[config.mk]
export PLATFORM = ihp-sg13g2
export DESIGN_NAME = sobel_cfg_ctrl
export DESIGN_NICKNAME = d
export VERILOG_FILES = /design/src/rtl/sobel_cfg_ctrl.sv
export SDC_FILE = /design/constraint.sdc
export NUM_CORES = 1
export LEC_CHECK = 0
export BUFFER_PORTS_ARGS = -buffer_cell sg13g2_buf_2
export CAP_MARGIN = 20
export CELL_PAD_IN_SITES_DETAIL_PLACEMENT = 1
export CELL_PAD_IN_SITES_GLOBAL_PLACEMENT = 1
export CORE_MARGIN = 18
export CORE_UTILIZATION = 35
export DETAILED_ROUTE_END_ITERATION = 10
export MAX_ROUTING_LAYER = Metal4
export PLACE_DENSITY = 0.7
export SYNTH_ARGS = -nofsm -noshare
export SYNTH_HDL_FRONTEND = slang
export SYNTH_SLANG_ARGS = --single-unit
[constraint.sdc]
create_clock -name clk -period 1.46 [get_ports clk]
set_input_delay 0.073 -clock clk [delete_from_list [all_inputs] [get_ports clk]]
set_output_delay 0.073 -clock clk [all_outputs]
set_load 0.01 [all_outputs]
[src/rtl/sobel_cfg_ctrl.sv]
// Sobel pipeline configuration controller: shadows FIR coefficients and commits them on
// the next frame start, and serves AXI-side histogram bin reads from the histogram RAM.
module sobel_cfg_ctrl #(
    parameter int unsigned NCOEF   = 9,
    parameter int unsigned COEF_W  = 16,
    parameter int unsigned HIST_AW = 8,
    parameter int unsigned HIST_W  = 16
) (
    input  logic               clk,
    input  logic               rst,
    input  logic               axi_wr_strobe_i,
    input  logic [3:0]         fir_addr_i,
    input  logic [COEF_W-1:0]  fir_coeff_i,
    output logic               axi_wr_ack_o,
    input  logic               axi_rd_strobe_i,
    output logic               axi_rd_ack_o,
    output logic [HIST_W-1:0]  hist_bin_o,
    input  logic               vs_i,
    output logic               coef_we_o,
    output logic [3:0]         coef_addr_o,
    output logic [COEF_W-1:0]  coef_data_o,
    output logic               hist_rd_en_o,
    output logic [HIST_AW-1:0] hist_rd_addr_o,
    input  logic [HIST_W-1:0]  hist_rd_data_i,
    output logic               hist_clr_o,
    output logic               busy_o
);

    typedef enum logic {IDLE, COMMIT} cstate_e;
    typedef enum logic [1:0] {R_IDLE, R_REQ, R_CAP, R_ACK} rstate_e;

    logic [COEF_W-1:0] r_shadow [NCOEF];
    logic              r_dirty;
    logic              r_vs;
    logic              r_wr_ack;
    logic              w_vs_rise;
    logic              w_wr_hit;
    logic              w_commit_start;

    cstate_e           r_cstate, w_cstate_d;
    logic              r_coef_we, w_coef_we_d;
    logic [3:0]        r_coef_addr, w_coef_addr_d;
    logic [COEF_W-1:0] r_coef_data, w_coef_data_d;
    logic              r_busy, w_busy_d;

    rstate_e            r_rstate, w_rstate_d;
    logic               r_rd_en, w_rd_en_d;
    logic [HIST_AW-1:0] r_rd_addr, w_rd_addr_d;
    logic [HIST_AW-1:0] r_bin_idx, w_bin_idx_d;
    logic [HIST_W-1:0]  r_hist_bin, w_hist_bin_d;
    logic               r_rd_ack, w_rd_ack_d;
    logic               r_clr, w_clr_d;

    assign w_vs_rise      = vs_i & ~r_vs;
    assign w_wr_hit       = axi_wr_strobe_i && (32'(fir_addr_i) < NCOEF);
    assign w_commit_start = (r_cstate == IDLE) && w_vs_rise && r_dirty;

    // Out-of-range writes are still acknowledged but touch neither shadow nor dirty.
    always_ff @(posedge clk) begin
        if (rst) begin
            for (int i = 0; i < NCOEF; i++) r_shadow[i] <= '0;
            r_dirty  <= 1'b0;
            r_vs     <= 1'b0;
            r_wr_ack <= 1'b0;
        end else begin
            r_vs     <= vs_i;
            r_wr_ack <= axi_wr_strobe_i;
            if (w_wr_hit) r_shadow[fir_addr_i] <= fir_coeff_i;
            // A write landing on the commit entry cycle must still force a recommit.
            if (w_wr_hit)            r_dirty <= 1'b1;
            else if (w_commit_start) r_dirty <= 1'b0;
        end
    end

    always_comb begin
        w_cstate_d    = r_cstate;
        w_coef_we_d   = 1'b0;
        w_coef_addr_d = r_coef_addr;
        w_coef_data_d = r_coef_data;
        w_busy_d      = 1'b0;
        unique case (r_cstate)
            IDLE: begin
                if (w_commit_start) begin
                    w_cstate_d    = COMMIT;
                    w_coef_we_d   = 1'b1;
                    w_coef_addr_d = 4'd0;
                    w_coef_data_d = r_shadow[0];
                    w_busy_d      = 1'b1;
                end
            end
            COMMIT: begin
                if (r_coef_addr == 4'(NCOEF - 1)) begin
                    w_cstate_d = IDLE;
                end else begin
                    w_coef_we_d   = 1'b1;
                    w_coef_addr_d = r_coef_addr + 4'd1;
                    w_coef_data_d = r_shadow[r_coef_addr + 4'd1];
                    w_busy_d      = 1'b1;
                end
            end
        endcase
    end

    always_ff @(posedge clk) begin
        if (rst) begin
            r_cstate    <= IDLE;
            r_coef_we   <= 1'b0;
            r_coef_addr <= '0;
            r_coef_data <= '0;
            r_busy      <= 1'b0;
        end else begin
            r_cstate    <= w_cstate_d;
            r_coef_we   <= w_coef_we_d;
            r_coef_addr <= w_coef_addr_d;
            r_coef_data <= w_coef_data_d;
            r_busy      <= w_busy_d;
        end
    end

    // Bin index advances as the ack is issued; the last bin also clears the histogram.
    always_comb begin
        w_rstate_d   = r_rstate;
        w_rd_en_d    = 1'b0;
        w_rd_addr_d  = r_rd_addr;
        w_bin_idx_d  = r_bin_idx;
        w_hist_bin_d = r_hist_bin;
        w_rd_ack_d   = 1'b0;
        w_clr_d      = 1'b0;
        unique case (r_rstate)
            R_IDLE: begin
                if (axi_rd_strobe_i) begin
                    w_rstate_d  = R_REQ;
                    w_rd_en_d   = 1'b1;
                    w_rd_addr_d = r_bin_idx;
                end
            end
            R_REQ: w_rstate_d = R_CAP;
            R_CAP: begin
                w_rstate_d   = R_ACK;
                w_hist_bin_d = hist_rd_data_i;
                w_rd_ack_d   = 1'b1;
                w_clr_d      = (r_bin_idx == {HIST_AW{1'b1}});
                w_bin_idx_d  = r_bin_idx + 1'b1;
            end
            R_ACK: w_rstate_d = R_IDLE;
        endcase
    end

    always_ff @(posedge clk) begin
        if (rst) begin
            r_rstate   <= R_IDLE;
            r_rd_en    <= 1'b0;
            r_rd_addr  <= '0;
            r_bin_idx  <= '0;
            r_hist_bin <= '0;
            r_rd_ack   <= 1'b0;
            r_clr      <= 1'b0;
        end else begin
            r_rstate   <= w_rstate_d;
            r_rd_en    <= w_rd_en_d;
            r_rd_addr  <= w_rd_addr_d;
            r_bin_idx  <= w_bin_idx_d;
            r_hist_bin <= w_hist_bin_d;
            r_rd_ack   <= w_rd_ack_d;
            r_clr      <= w_clr_d;
        end
    end

    assign axi_wr_ack_o   = r_wr_ack;
    assign coef_we_o      = r_coef_we;
    assign coef_addr_o    = r_coef_addr;
    assign coef_data_o    = r_coef_data;
    assign busy_o         = r_busy;
    assign hist_rd_en_o   = r_rd_en;
    assign hist_rd_addr_o = r_rd_addr;
    assign hist_bin_o     = r_hist_bin;
    assign axi_rd_ack_o   = r_rd_ack;
    assign hist_clr_o     = r_clr;

endmodule

== Yosys cells after proc, flatten, opt, wreduce, memory -nomap -nowiden ==
Memories as Yosys holds them, arrays and structs flattened.
Cells that the tools add are included.
Storage, ports and cells
  logic and storage cells: 63
  RAM bits: 144
  register bits after elaboration: 61
  latch bits: 0
  memories: 1
  output and inout port bits: 50
  memory bits (read-only): 0
Memories
  r_shadow: words 9, width 16, read ports 2, clocked after memory_dff 0, write ports 9, RTL line 32  | logic [COEF_W-1:0] r_shadow [NCOEF];
Operators by class
  multiplexer cells: 23
  $mul: 0
  bitwise logic cells: 5
  div/mod/pow operators: 0
  eq/ne operators: 8
  shift-type cells: 0
  add/subtract/negate cells: 2
  magnitude comparators: 1
  reduce and logical (&&, ||, !) cells: 10
Operators with widths (number)
  2-to-1 mux 16 bit: 3
  case mux 16 bit (2 select lines): 1
  OR reduction 16 bit: 1
  2-to-1 mux 1 bit: 12
  2-to-1 mux 4 bit: 3
  adder 8 x 1 -> 8 bit, second input constant: 1
  equality test 8 bit, second input constant: 1
  case mux 2 bit (4 select lines): 1
  case mux 4 bit (2 select lines): 1
  != test 2 bit, second input constant: 3
  adder 4 x 1 -> 4 bit, second input constant: 1
  equality test 2 bit, second input constant: 2
  equality test 4 bit, second input constant: 1
  less-than comparator 4 bit, second input constant: 1
  NOT 1 bit: 4
  AND reduction 2 bit: 2
  OR reduction 2 bit: 2
  logical AND 1 bit: 3
  equality test 2 x 1 -> 1 bit, second input constant: 1
  logical NOT 2 bit: 1
  2-to-1 mux 2 bit: 1
  case mux 1 bit (2 select lines): 1
  nonzero test 2 bit: 1
  AND 1 bit: 1

== Depth between registers and ports, before layout ==
Gate-level depths: netlist of the first run.
  depth after elaboration: 7
  mapped depth: 8
  depth with buffers taken out: 5

== Worst setup path after synthesis of the first run ==
OpenSTA, ideal clock, no wires.
  path kind: flip-flop to flip-flop
  start point: register r_coef_addr[1], in the netlist coef_addr_o[1]
  end point: register r_coef_data[10], in the netlist coef_data_o[10]
  data arrival time: 1.018 ns
  setup time: 0.119 ns
  buffers on the path: 3
  stages on the path, launching flop included: 9
  slack: 0.323 ns
  required time: 1.341 ns
  cells stage by stage: dfrbpq_1 buf_8 buf_8 buf_4 mux2_1 a22oi_1 a21o_1 a221oi_1 a21o_1
Between the ends
  longest elaborated chain between the ends: 4
RTL lines
  from (decl): RTL line 42  | logic [3:0] r_coef_addr, w_coef_addr_d;
  from (signal assigned): RTL line 114  | r_coef_addr <= w_coef_addr_d;
  adder 4 x 1 -> 4 bit: RTL line 97  | w_coef_data_d = r_shadow[r_coef_addr + 4'd1];
  memory (9 x 16 bit)
  2-to-1 mux 16 bit: RTL line 92  | if (r_coef_addr == 4'(NCOEF - 1)) begin
  case mux 16 bit (2 select lines): RTL line 81  | unique case (r_cstate)
  to (signal assigned): RTL line 115  | r_coef_data <= w_coef_data_d;
  to (decl): RTL line 43  | logic [COEF_W-1:0] r_coef_data, w_coef_data_d;
Several ways; a longest one is shown, not always the timed one. The select of a mux whose other input is x is not followed.
A chain may end at the register's enable or synchronous reset.

== Worst setup path after layout of the first run ==
  start point: register r_coef_addr[0], in the netlist coef_addr_o[0]
  end point: register r_coef_data[14], in the netlist coef_data_o[14]
The elaborated chain is that of the path after synthesis.

==> flow_summary_export.csv, run 1 <==
group,metric,value,unit
run_status,status,"finished, final reports clean",
setup_path,cp-startpoint,"coef_addr_o[0]$_SDFFE_PP0P_",
global_routing,antenna_found_initial,0,
placement,numPortBuffers,90,
synth,synth_top_area_share,51.8,%
global_routing,track_usage,10.3,%
detailed_routing,drt-pass1-iter-count,4,
global_routing,gr-total-overflow,0,
clocking,clock-root-buffer,"buf_8",
layout,fillers,3813,
sta,skew,0.00784,ns
synth,synth.distinct_cells,35,
setup_path,cp-end-kind,"flip-flop",
detailed_routing,via_per_inst,5.49,
synth,yosys-top-cells-area,"dfrbpq_1 (52%), nand2b_1 (7.6%), o21ai_1 (6.9%), nand2_1 (6.6%), nand2_2 (3.2%)",
pwr,fin_total_pwr,13.3,mW
synth,synth.largest_area_cell,"dfrbpq_1",
setup_path,reg2reg_depth,7,
floorplan,nWellTaps,0,
clocking,cts_htree_levels,2,
pwr,pwr-share-clk,35.9,%
floorplan,start_util,35.2,%
synth,yosysMostFrequentCell,"dfrbpq_1",
layout,drive_gt1_share,15.2,%
sta,max_slew_margin,84.1,%
sta,clock.fmax,731,MHz
synth,ys_seq_elements,205,
worst_hold_path,hp-class,"input pin to flip-flop",
job,cap_violations,0,
pwr,switchingPower,2.15,mW
pwr,power_density,560,nW/um^2
sta,final.setup.tns,0,ns
synth,syn_area,19400,sq um
setup_path,cp-start-kind,"flip-flop",
sta,finalCritPeriodShare,93.7,%
sta,drv_slew,0,
synth,synth_flop_cell,"dfrbpq_1",
sta,rsz0062_at_grt,"false",
global_routing,grt_max_degree,9,
global_routing,grt_pass1_vias,9622,
pwr,p_leak,1940,nW
sta,worstMarginPinSlew,0.399,ns
layout,fin_util,43.2,%
sta,drv_fanout,0,
pwr,intPower,11.2,mW
sta,hold_viol,0,
synth,yosys_warnings,4,
detailed_routing,routed-wl-metal4,333,microns
clocking,cts_tree,"built",
setup_path,worst-path-max-fanout,7,
layout,areaGrowthSynthToFinish,22.7,%
detailed_routing,drt-metal2-wl,21.9,mm
detailed_routing,via_count,8538,
detailed_routing,routed.top_layer,"Metal4",
floorplan,core-area,55000,sq um
floorplan,rows,62,
detailed_routing,ant_nets,0,
synth,synth_cells,1144,
detailed_routing,drc_errors,0,
synth,syn_area_per_cell,16.9,sq um
worst_hold_path,min_path_cells,5,
detailed_routing,wl_per_cell,26.8,microns
clocking,clock_sinks,205,
setup_path,cp.arrival,1.55,ns
detailed_routing,wl_metal3,19.4,mm
layout,antenna_cells,0,
synth,seq_area_frac_synth,51.8,%
sta,min_period,1.37,ns
floorplan,die_w,271,microns
floorplan,ioPinCount,91,
floorplan,fp.dieH,271,microns
global_routing,grt_pass1_wl,65.7,mm
clocking,clock_latency,0.31,ns
setup_path,crit_type,"flip-flop to flip-flop",
worst_hold_path,hp-start,"fir_addr_i[0]",
detailed_routing,finalWirelength,41.6,mm
placement,dp_hpwl,32.3,mm
clocking,cts_buffers,31,
sta,finalSetupViolCount,0,
clocking,clk_pin_slew,0.03,ns
pwr,power_frac_comb,5.3,%
clocking,cts_buffer_depth,3,
setup_path,r2r_start,"coef_addr_o[0]$_SDFFE_PP0P_",
pwr,p_sw_share,16.2,%
pwr,vdd_ir_drop_max,15.6,mV
synth,synth.top_cells.by_count,"dfrbpq_1 (205), nand2_1 (175), nand2b_1 (163)",
pwr,seqPwrFrac,58.8,%
setup_path,crit_required,1.64,ns
floorplan,fp.dieArea,73600,sq um
placement,gp_congestion,0.577,
layout,nets,1596,
detailed_routing,drtIter0Drc,334,
## placed cells by master, fill, tap and decap left out, types with 2 or more instances in the layout
| cell | instances |
|---|---|
| tiehi | 205 |
| dfrbpq_1 | 204 |
| nand2_1 | 175 |
| nand2b_1 | 162 |
| o21ai_1 | 148 |
| buf_1 | 123 |
| buf_2 | 111 |
| nand2_2 | 57 |
| a22oi_1 | 48 |
| a21oi_1 | 46 |
| dlygate4sd3_1 | 36 |
| mux2_1 | 32 |
| a221oi_1 | 32 |
| a21o_1 | 32 |
| buf_16 | 28 |
| inv_1 | 21 |
| nor2_1 | 20 |
| buf_8 | 19 |
| xor2_1 | 6 |
| buf_4 | 6 |
| nand3_1 | 5 |
| and2_1 | 5 |
| and3_1 | 4 |
| nor3_2 | 4 |
| nor3_1 | 4 |
| nor2b_1 | 4 |
| nor2b_2 | 3 |
| xnor2_1 | 3 |
| nor2_2 | 2 |
| inv_2 | 2 |
| nand4_1 | 2 |
## metal layers
metal,up-vias,track usage (%)
Metal1,4636,-
Metal2,3850,17.7
Metal3,52,12.6
Metal4,0,0.00586
Metal5,-,-
## stage by stage
| stage | instances | setup WS, ns | hold slack, ns | area (sq um) |
|---|---|---|---|---|
| after CTS | 1555 | 0.00116 | 0.127 | 23700 |
| after global placement | 1485 | 0.0430 | 0.238 | 21700 |
| after detailed placement | 1485 | 0.0220 | 0.242 | 21700 |
| after global routing | 1556 | 0.0126 | 0.144 | 23800 |
| final | 1556 | 0.0917 | 0.150 | 23800 |
| after floorplan | 1348 | 0.323 | 0.163 | 20900 |
## flip-flops by register name, indices dropped and copies added (netlist names)
signal          flops
r_dirty             1
r_shadow          144
hist_rd_addr_o      8
axi_wr_ack_o        1
coef_addr_o         4
hist_clr_o          1
busy_o              1
r_vs                1
hist_bin_o         16
r_bin_idx           8
hist_rd_en_o        1
coef_data_o        16
axi_rd_ack_o        1
r_rstate            2
## path summary, 6_finish.rpt
check,slack (ns),endpoint
worst max register to register,0.09,coef_data_o[14]$_SDFFE_PP0P_
worst min register to register,0.29,hist_rd_addr_o[7]$_SDFFE_PP0P_
worst max-delay path,0.09,coef_data_o[14]$_SDFFE_PP0P_
worst min-delay path,0.15,r_shadow[4][6]$_SDFFCE_PN0P_
## power by group through the flow
| stage | combinational (mW) | clock, mW | sequential (mW) |
|---|---|---|---|
| after floorplan | 0.429 | 0 | 7.88 |
| after global placement | 0.633 | 0 | 7.89 |
| after detailed placement | 0.645 | 0 | 7.89 |
| after CTS | 0.708 | 4.83 | 7.83 |
| after global routing | 0.796 | 5.03 | 7.83 |
| final | 0.708 | 4.77 | 7.83 |
## timing repair
item,CTS,global route
gates resized for setup,0,5
setup endpoints to repair,0,24
endpoints found under the hold margin,38,0
setup buffers,0,1
hold buffers,36,0
## cells by family after synthesis
family                    Yosys count  share of synthesized area, %
AOI/OAI and AO/OA                 307                          16.3
DFF                               205                          51.8
xor gates and xnor gates            9                         0.674
other                               1                        0.0375
and+or+nand+nor                   452                          20.3
buffers and inverters             138                          7.78
muxes                              32                          3.00
## final cells by class
cell class              count  area (sq um)  share of cell area (%)
flip-flops and latches    205         10000                    42.2
clock buffers              34          1410                    5.94
tie cells                 205          1490                    6.26
multi-input cells         800          7820                    32.9
inverters                  23           129                   0.542
repair buffers            289          2880                    12.1
## worst max-delay path, stage by stage (launching register included)
cell and delay [ns]:
dfrbpq_1 0.24, buf_2 0.14, nand3_1 0.12, xor2_1 0.12
nand2b_2 0.16, buf_1 0.16, a221oi_1 0.18, a21o_1 0.13
Power figures use the tool's default switching activity.
==> run 2, diff against run 1 <==
--- a/config.mk
+++ b/config.mk
@@ -7,13 +7,11 @@
 export LEC_CHECK = 0
 export BUFFER_PORTS_ARGS = -buffer_cell sg13g2_buf_2
 export CAP_MARGIN = 20
-export CELL_PAD_IN_SITES_DETAIL_PLACEMENT = 1
-export CELL_PAD_IN_SITES_GLOBAL_PLACEMENT = 1
 export CORE_MARGIN = 18
 export CORE_UTILIZATION = 35
 export DETAILED_ROUTE_END_ITERATION = 10
 export MAX_ROUTING_LAYER = Metal4
-export PLACE_DENSITY = 0.7
+export PLACE_DENSITY = 0.6
 export SYNTH_ARGS = -nofsm -noshare
 export SYNTH_HDL_FRONTEND = slang
 export SYNTH_SLANG_ARGS = --single-unit
==> flow_summary_export.csv, run 2 (same netlist as run 1, synthesis figures left out) <==
group,metric,value,unit
detailed_routing,drt-pass1-iter-count,6,
sta,drv_slew,0,
setup_path,crit_required,1.65,ns
setup_path,cpMaxStageDelayCell,"dfrbpq_1",
layout,final_cell_mix,"dfrbpq_1 (205), tiehi (205), nand2_1 (175)",
sta,skew,0.00485,ns
clocking,cts_buffer_depth,3,
clocking,cts_htree_levels,2,
clocking,clock_sinks,205,
detailed_routing,drtIter0Drc,378,
layout,fillers,3345,
layout,largest_reg_flops,144,
global_routing,track_usage,9.46,%
sta,clock.fmax,740,MHz
pwr,p_leak,2080,nW
sta,max_slew_margin,84.2,%
global_routing,grt_max_degree,9,
sta,drv_fanout,0,
placement,numPortBuffers,90,
sta,rsz0062_at_grt,"true",
layout,final_cells,1561,
placement,dp_hpwl,29.9,mm
run_status,status,"finished, final reports clean",
setup_path,cp.arrival,1.54,ns
detailed_routing,wl_metal3,19.3,mm
floorplan,ioPinCount,91,
floorplan,core-area,55000,sq um
layout,antenna_cells,0,
clocking,cts-resized-gates,0,
global_routing,antenna_found_initial,0,
floorplan,fp.dieArea,73600,sq um
layout,top_register,"r_shadow",
floorplan,fp.dieH,271,microns
setup_path,reg2reg_depth,7,
sta,hold_viol,0,
setup_path,cp-start-kind,"flip-flop",
floorplan,nWellTaps,0,
detailed_routing,routed-wl-metal4,374,microns
detailed_routing,drc_errors,0,
detailed_routing,via_per_inst,5.45,
global_routing,grt_pass1_vias,9152,
worst_hold_path,hp-class,"input pin to flip-flop",
sta,min_period,1.35,ns
layout,drive_gt1_share,14.5,%
layout,areaGrowthSynthToFinish,22.4,%
floorplan,rows,62,
global_routing,gr-total-overflow,0,
clocking,cts_tree,"built",
floorplan,die_w,271,microns
detailed_routing,ant_nets,0,
pwr,power_density,559,nW/um^2
sta,worstMarginPinSlew,0.395,ns
worst_hold_path,min_path_cells,4,
detailed_routing,finalWirelength,38.8,mm
clocking,clock-root-buffer,"buf_8",
detailed_routing,wl_per_cell,24.8,microns
floorplan,start_util,35.2,%
pwr,vdd_ir_drop_max,16.2,mV
layout,nets,1601,
detailed_routing,via_count,8509,
clocking,cts_buffers,31,
placement,placed_cells,1484,
sta,hold_ws,0.0705,ns
setup_path,worst-path-max-fanout,8,
job,cap_violations,0,
detailed_routing,drt-metal2-wl,19.1,mm
sta,finalSetupViolCount,0,
clocking,clk_pin_slew,0.03,ns
setup_path,crit_path_cell_trace,"buf_4 -> buf_1 -> mux2_1 -> a221oi_1 -> a21o_1 -> a221oi_1 -> a21o_1",
clocking,clock_latency,0.30,ns
setup_path,cp-end-kind,"flip-flop",
sta,finalCritPeriodShare,92.6,%
setup_path,crit_type,"flip-flop to flip-flop",
setup_path,slowest_delay,0.22,ns
placement,gp_congestion,0.597,
global_routing,grt_pass1_wl,59.9,mm
sta,final.setup.tns,0,ns
==> run 2: report_power, final <==
part           total, mW  switching, mW  internal, mW
logic              0.698          0.391         0.307
registers           7.82         0.0547          7.77
clock network       4.74           1.67          3.07
==> run 2: stage by stage <==
| step | utilization (%) | instance area [sq um] | power, mW | worst slack [ns] |
|---|---|---|---|---|
| after global placement | 39.4 | 21700 | 8.52 | 0.137 |
| after CTS | 43.0 | 23700 | 13.3 | 0.0979 |
| after floorplan | - | 20900 | 8.31 | 0.323 |
| final | 43.1 | 23700 | 13.3 | 0.108 |
| after global routing | 43.1 | 23700 | 13.6 | -0.00185 |
| after detailed placement | 39.4 | 21700 | 8.53 | 0.0414 |
==> run 2: repair_timing <==
action,CTS,global route
setup buffers,0,7
setup endpoints to repair,0,3
hold buffers,36,0
hold endpoints to repair,41,0
==> run 2: worst max-delay path, delay by kind of cell (launching register included) <==
kind	cells	cell delay (ns)
buffers and inverters	2	0.31
multiplexers	1	0.20
AO/OA/AOI/OAI	4	0.52
flip-flops	1	0.22
==> run 2: area by class of cell <==
| type | instances | area [sq um] | area share (%) |
|---|---|---|---|
| Inverter | 23 | 129 | 0.543 |
| Multi-Input combinational cell | 800 | 7820 | 33.0 |
| Clock buffer | 34 | 1410 | 5.95 |
| Sequential cell | 205 | 10000 | 42.3 |
| Tie cell | 205 | 1490 | 6.27 |
| Timing Repair Buffer | 294 | 2830 | 11.9 |
==> run 2: per-layer routing <==
layer / track usage, % / part of all wire (%)
Metal5: - / 0
Metal4: 0.0703 / 0.96
Metal3: 12.4 / 50
Metal2: 15.2 / 49
==> run 2: final timing paths <==
path | start | to | slack [ns]
worst max-delay path | coef_addr_o[1]$_SDFFE_PP0P_ | coef_data_o[6]$_SDFFE_PP0P_ | 0.11
worst max register to register | coef_addr_o[1]$_SDFFE_PP0P_ | coef_data_o[6]$_SDFFE_PP0P_ | 0.11
worst min register to register | r_shadow[3][8]$_SDFFCE_PN0P_ | r_shadow[3][8]$_SDFFCE_PN0P_ | 0.30
worst min-delay path | fir_addr_i[0] | r_shadow[6][0]$_SDFFCE_PN0P_ | 0.07
==> run 3, diff against run 2 <==
==> constraint.sdc (replaced) <==
create_clock -name clk -period 1.46 [get_ports clk]
set_input_delay 0.219 -clock clk [delete_from_list [all_inputs] [get_ports clk]]
set_output_delay 0.219 -clock clk [all_outputs]
set_load 0.01 [all_outputs]
==> flow_summary_export.csv, run 3 (same netlist as run 1, synthesis figures left out) <==
group,metric,value,unit
sta,drv_fanout,0,
clocking,clock-root-buffer,"buf_8",
layout,antenna_cells,0,
run_status,status,"finished, final reports clean",
layout,fillers,3408,
detailed_routing,drt-pass1-iter-count,4,
setup_path,cp.arrival,1.53,ns
clocking,cts_buffers,31,
sta,hold_viol,0,
sta,rsz0062_at_grt,"false",
floorplan,die_w,271,microns
clocking,clock_latency,0.30,ns
setup_path,cp-start-kind,"flip-flop",
placement,dp_slack,0.0661,ns
detailed_routing,ant_nets,0,
layout,drive_gt1_share,16.0,%
floorplan,start_util,35.2,%
global_routing,grt_max_degree,9,
clocking,cts_tree,"built",
detailed_routing,wl_per_cell,25.0,microns
detailed_routing,finalWirelength,38.0,mm
placement,gp_congestion,0.586,
global_routing,grt_pass1_wl,58.8,mm
pwr,p_leak,2100,nW
detailed_routing,routed-wl-metal4,328,microns
layout,largest_reg_flops,144,
floorplan,nWellTaps,0,
detailed_routing,wl_metal3,19.0,mm
detailed_routing,via_count,8319,
setup_path,cp_num_buf_inv,2,
sta,setup_ws,0.121,ns
setup_path,slowest_delay,0.24,ns
setup_path,cp_top_family,"compound AO/OA/AOI/OAI gates",
pwr,vdd_ir_drop_max,31.3,mV
worst_hold_path,hp-class,"input pin to flip-flop",
placement,dp_hpwl,29.5,mm
sta,clock.fmax,747,MHz
pwr,power_density,571,nW/um^2
clocking,clock_sinks,205,
sta,final.setup.tns,0,ns
detailed_routing,drt-metal2-wl,18.6,mm
global_routing,track_usage,9.30,%
detailed_routing,via_per_inst,5.48,
global_routing,gr-total-overflow,0,
floorplan,fp.dieH,271,microns
sta,worstMarginPinSlew,0.330,ns
floorplan,rows,62,
detailed_routing,drtIter0Drc,339,
placement,numPortBuffers,90,
setup_path,crit_path_cell_trace,"buf_8 -> buf_1 -> mux2_1 -> a221oi_1 -> a21o_1 -> a221oi_1 -> a21o_1",
job,cap_violations,0,
sta,finalCritPeriodShare,91.7,%
setup_path,crit_type,"flip-flop to flip-flop",
detailed_routing,drc_errors,0,
layout,areaGrowthSynthToFinish,19.4,%
floorplan,fp.dieArea,73600,sq um
clocking,cts_hold_buf,0,
clocking,cts_htree_levels,2,
floorplan,ioPinCount,91,
layout,layout_commonest_cell,"tiehi",
sta,drv_slew,0,
setup_path,cp-end-kind,"flip-flop",
clocking,cts_buffer_depth,3,
sta,max_slew_margin,86.8,%
layout,nets,1559,
global_routing,grt_pass1_vias,8852,
global_routing,antenna_found_initial,0,
clocking,clk_pin_slew,0.03,ns
setup_path,worst-path-max-fanout,7,
sta,finalSetupViolCount,0,
setup_path,crit_required,1.65,ns
sta,skew,0.00604,ns
sta,min_period,1.34,ns
floorplan,core-area,55000,sq um
setup_path,cpMaxStageDelayCell,"dfrbpq_2",
layout,final_cell_mix,"tiehi (205), dfrbpq_1 (204), nand2_1 (175)",
layout,top_register,"r_shadow",
run 3: cell count changes in the layout (fill, tap and decap cells not counted):
cell	delta
dlygate4sd3_1	-36
buf_8	+2
buf_4	-3
buf_1	-21
dfrbpq_2	+1
dfrbpq_1	-1
buf_2	+16
run 3: report_power, final:
part           switching (mW)  internal [mW]
clock network            1.69           3.07
logic                   0.378          0.257
registers              0.0528           7.77
run 3: final timing paths:
kind	start	endpoint	slack (ns)	cells after the start
min reg2reg	r_bin_idx[7]$_SDFFE_PP0P_	hist_rd_addr_o[7]$_SDFFE_PP0P_	0.29	2
min	vs_i	r_vs$_SDFF_PP0_	0.08	2
max	coef_addr_o[1]$_SDFFE_PP0P_	coef_data_o[0]$_SDFFE_PP0P_	0.12	7
max reg2reg	coef_addr_o[1]$_SDFFE_PP0P_	coef_data_o[0]$_SDFFE_PP0P_	0.12	7
run 3: layer usage:
layer / GRT usage [%] / vias to the layer above / part of all wire, %
Metal5: - / - / 0
Metal4: 0 / 0 / 0.86
Metal3: 12.2 / 58 / 50
Metal2: 14.9 / 3697 / 49
Metal1: - / 4564 / -
run 3: metrics by stage:
stage | instance area [sq um] | utilization [%] | power (mW) | hold WS [ns] | cells
after global placement | 21700 | 39.4 | 8.52 | 0.281 | 1482
final | 23100 | 42.1 | 13.2 | 0.0777 | 1519
after detailed placement | 21700 | 39.4 | 8.53 | 0.282 | 1482
after CTS | 23100 | 42.0 | 13.3 | 0.0506 | 1516
after global routing | 23100 | 42.1 | 13.6 | 0.0476 | 1519
after floorplan | 20900 | - | 8.31 | 0.273 | 1348
run 3: timing repair:
| action | CTS | global route |
|---|---|---|
| setup buffers | 0 | 3 |
| endpoints found under the setup margin | 0 | 6 |
| gates resized for setup | 0 | 3 |
run 3: final cells by class:
cell class	count	area, sq um	area share, %
tie cells	205	1490	6.43
clock buffers	34	1410	6.10
repair buffers	252	2240	9.69
multi-input cells	800	7820	33.8
flip-flops and latches	205	10000	43.4
inverters	23	129	0.557
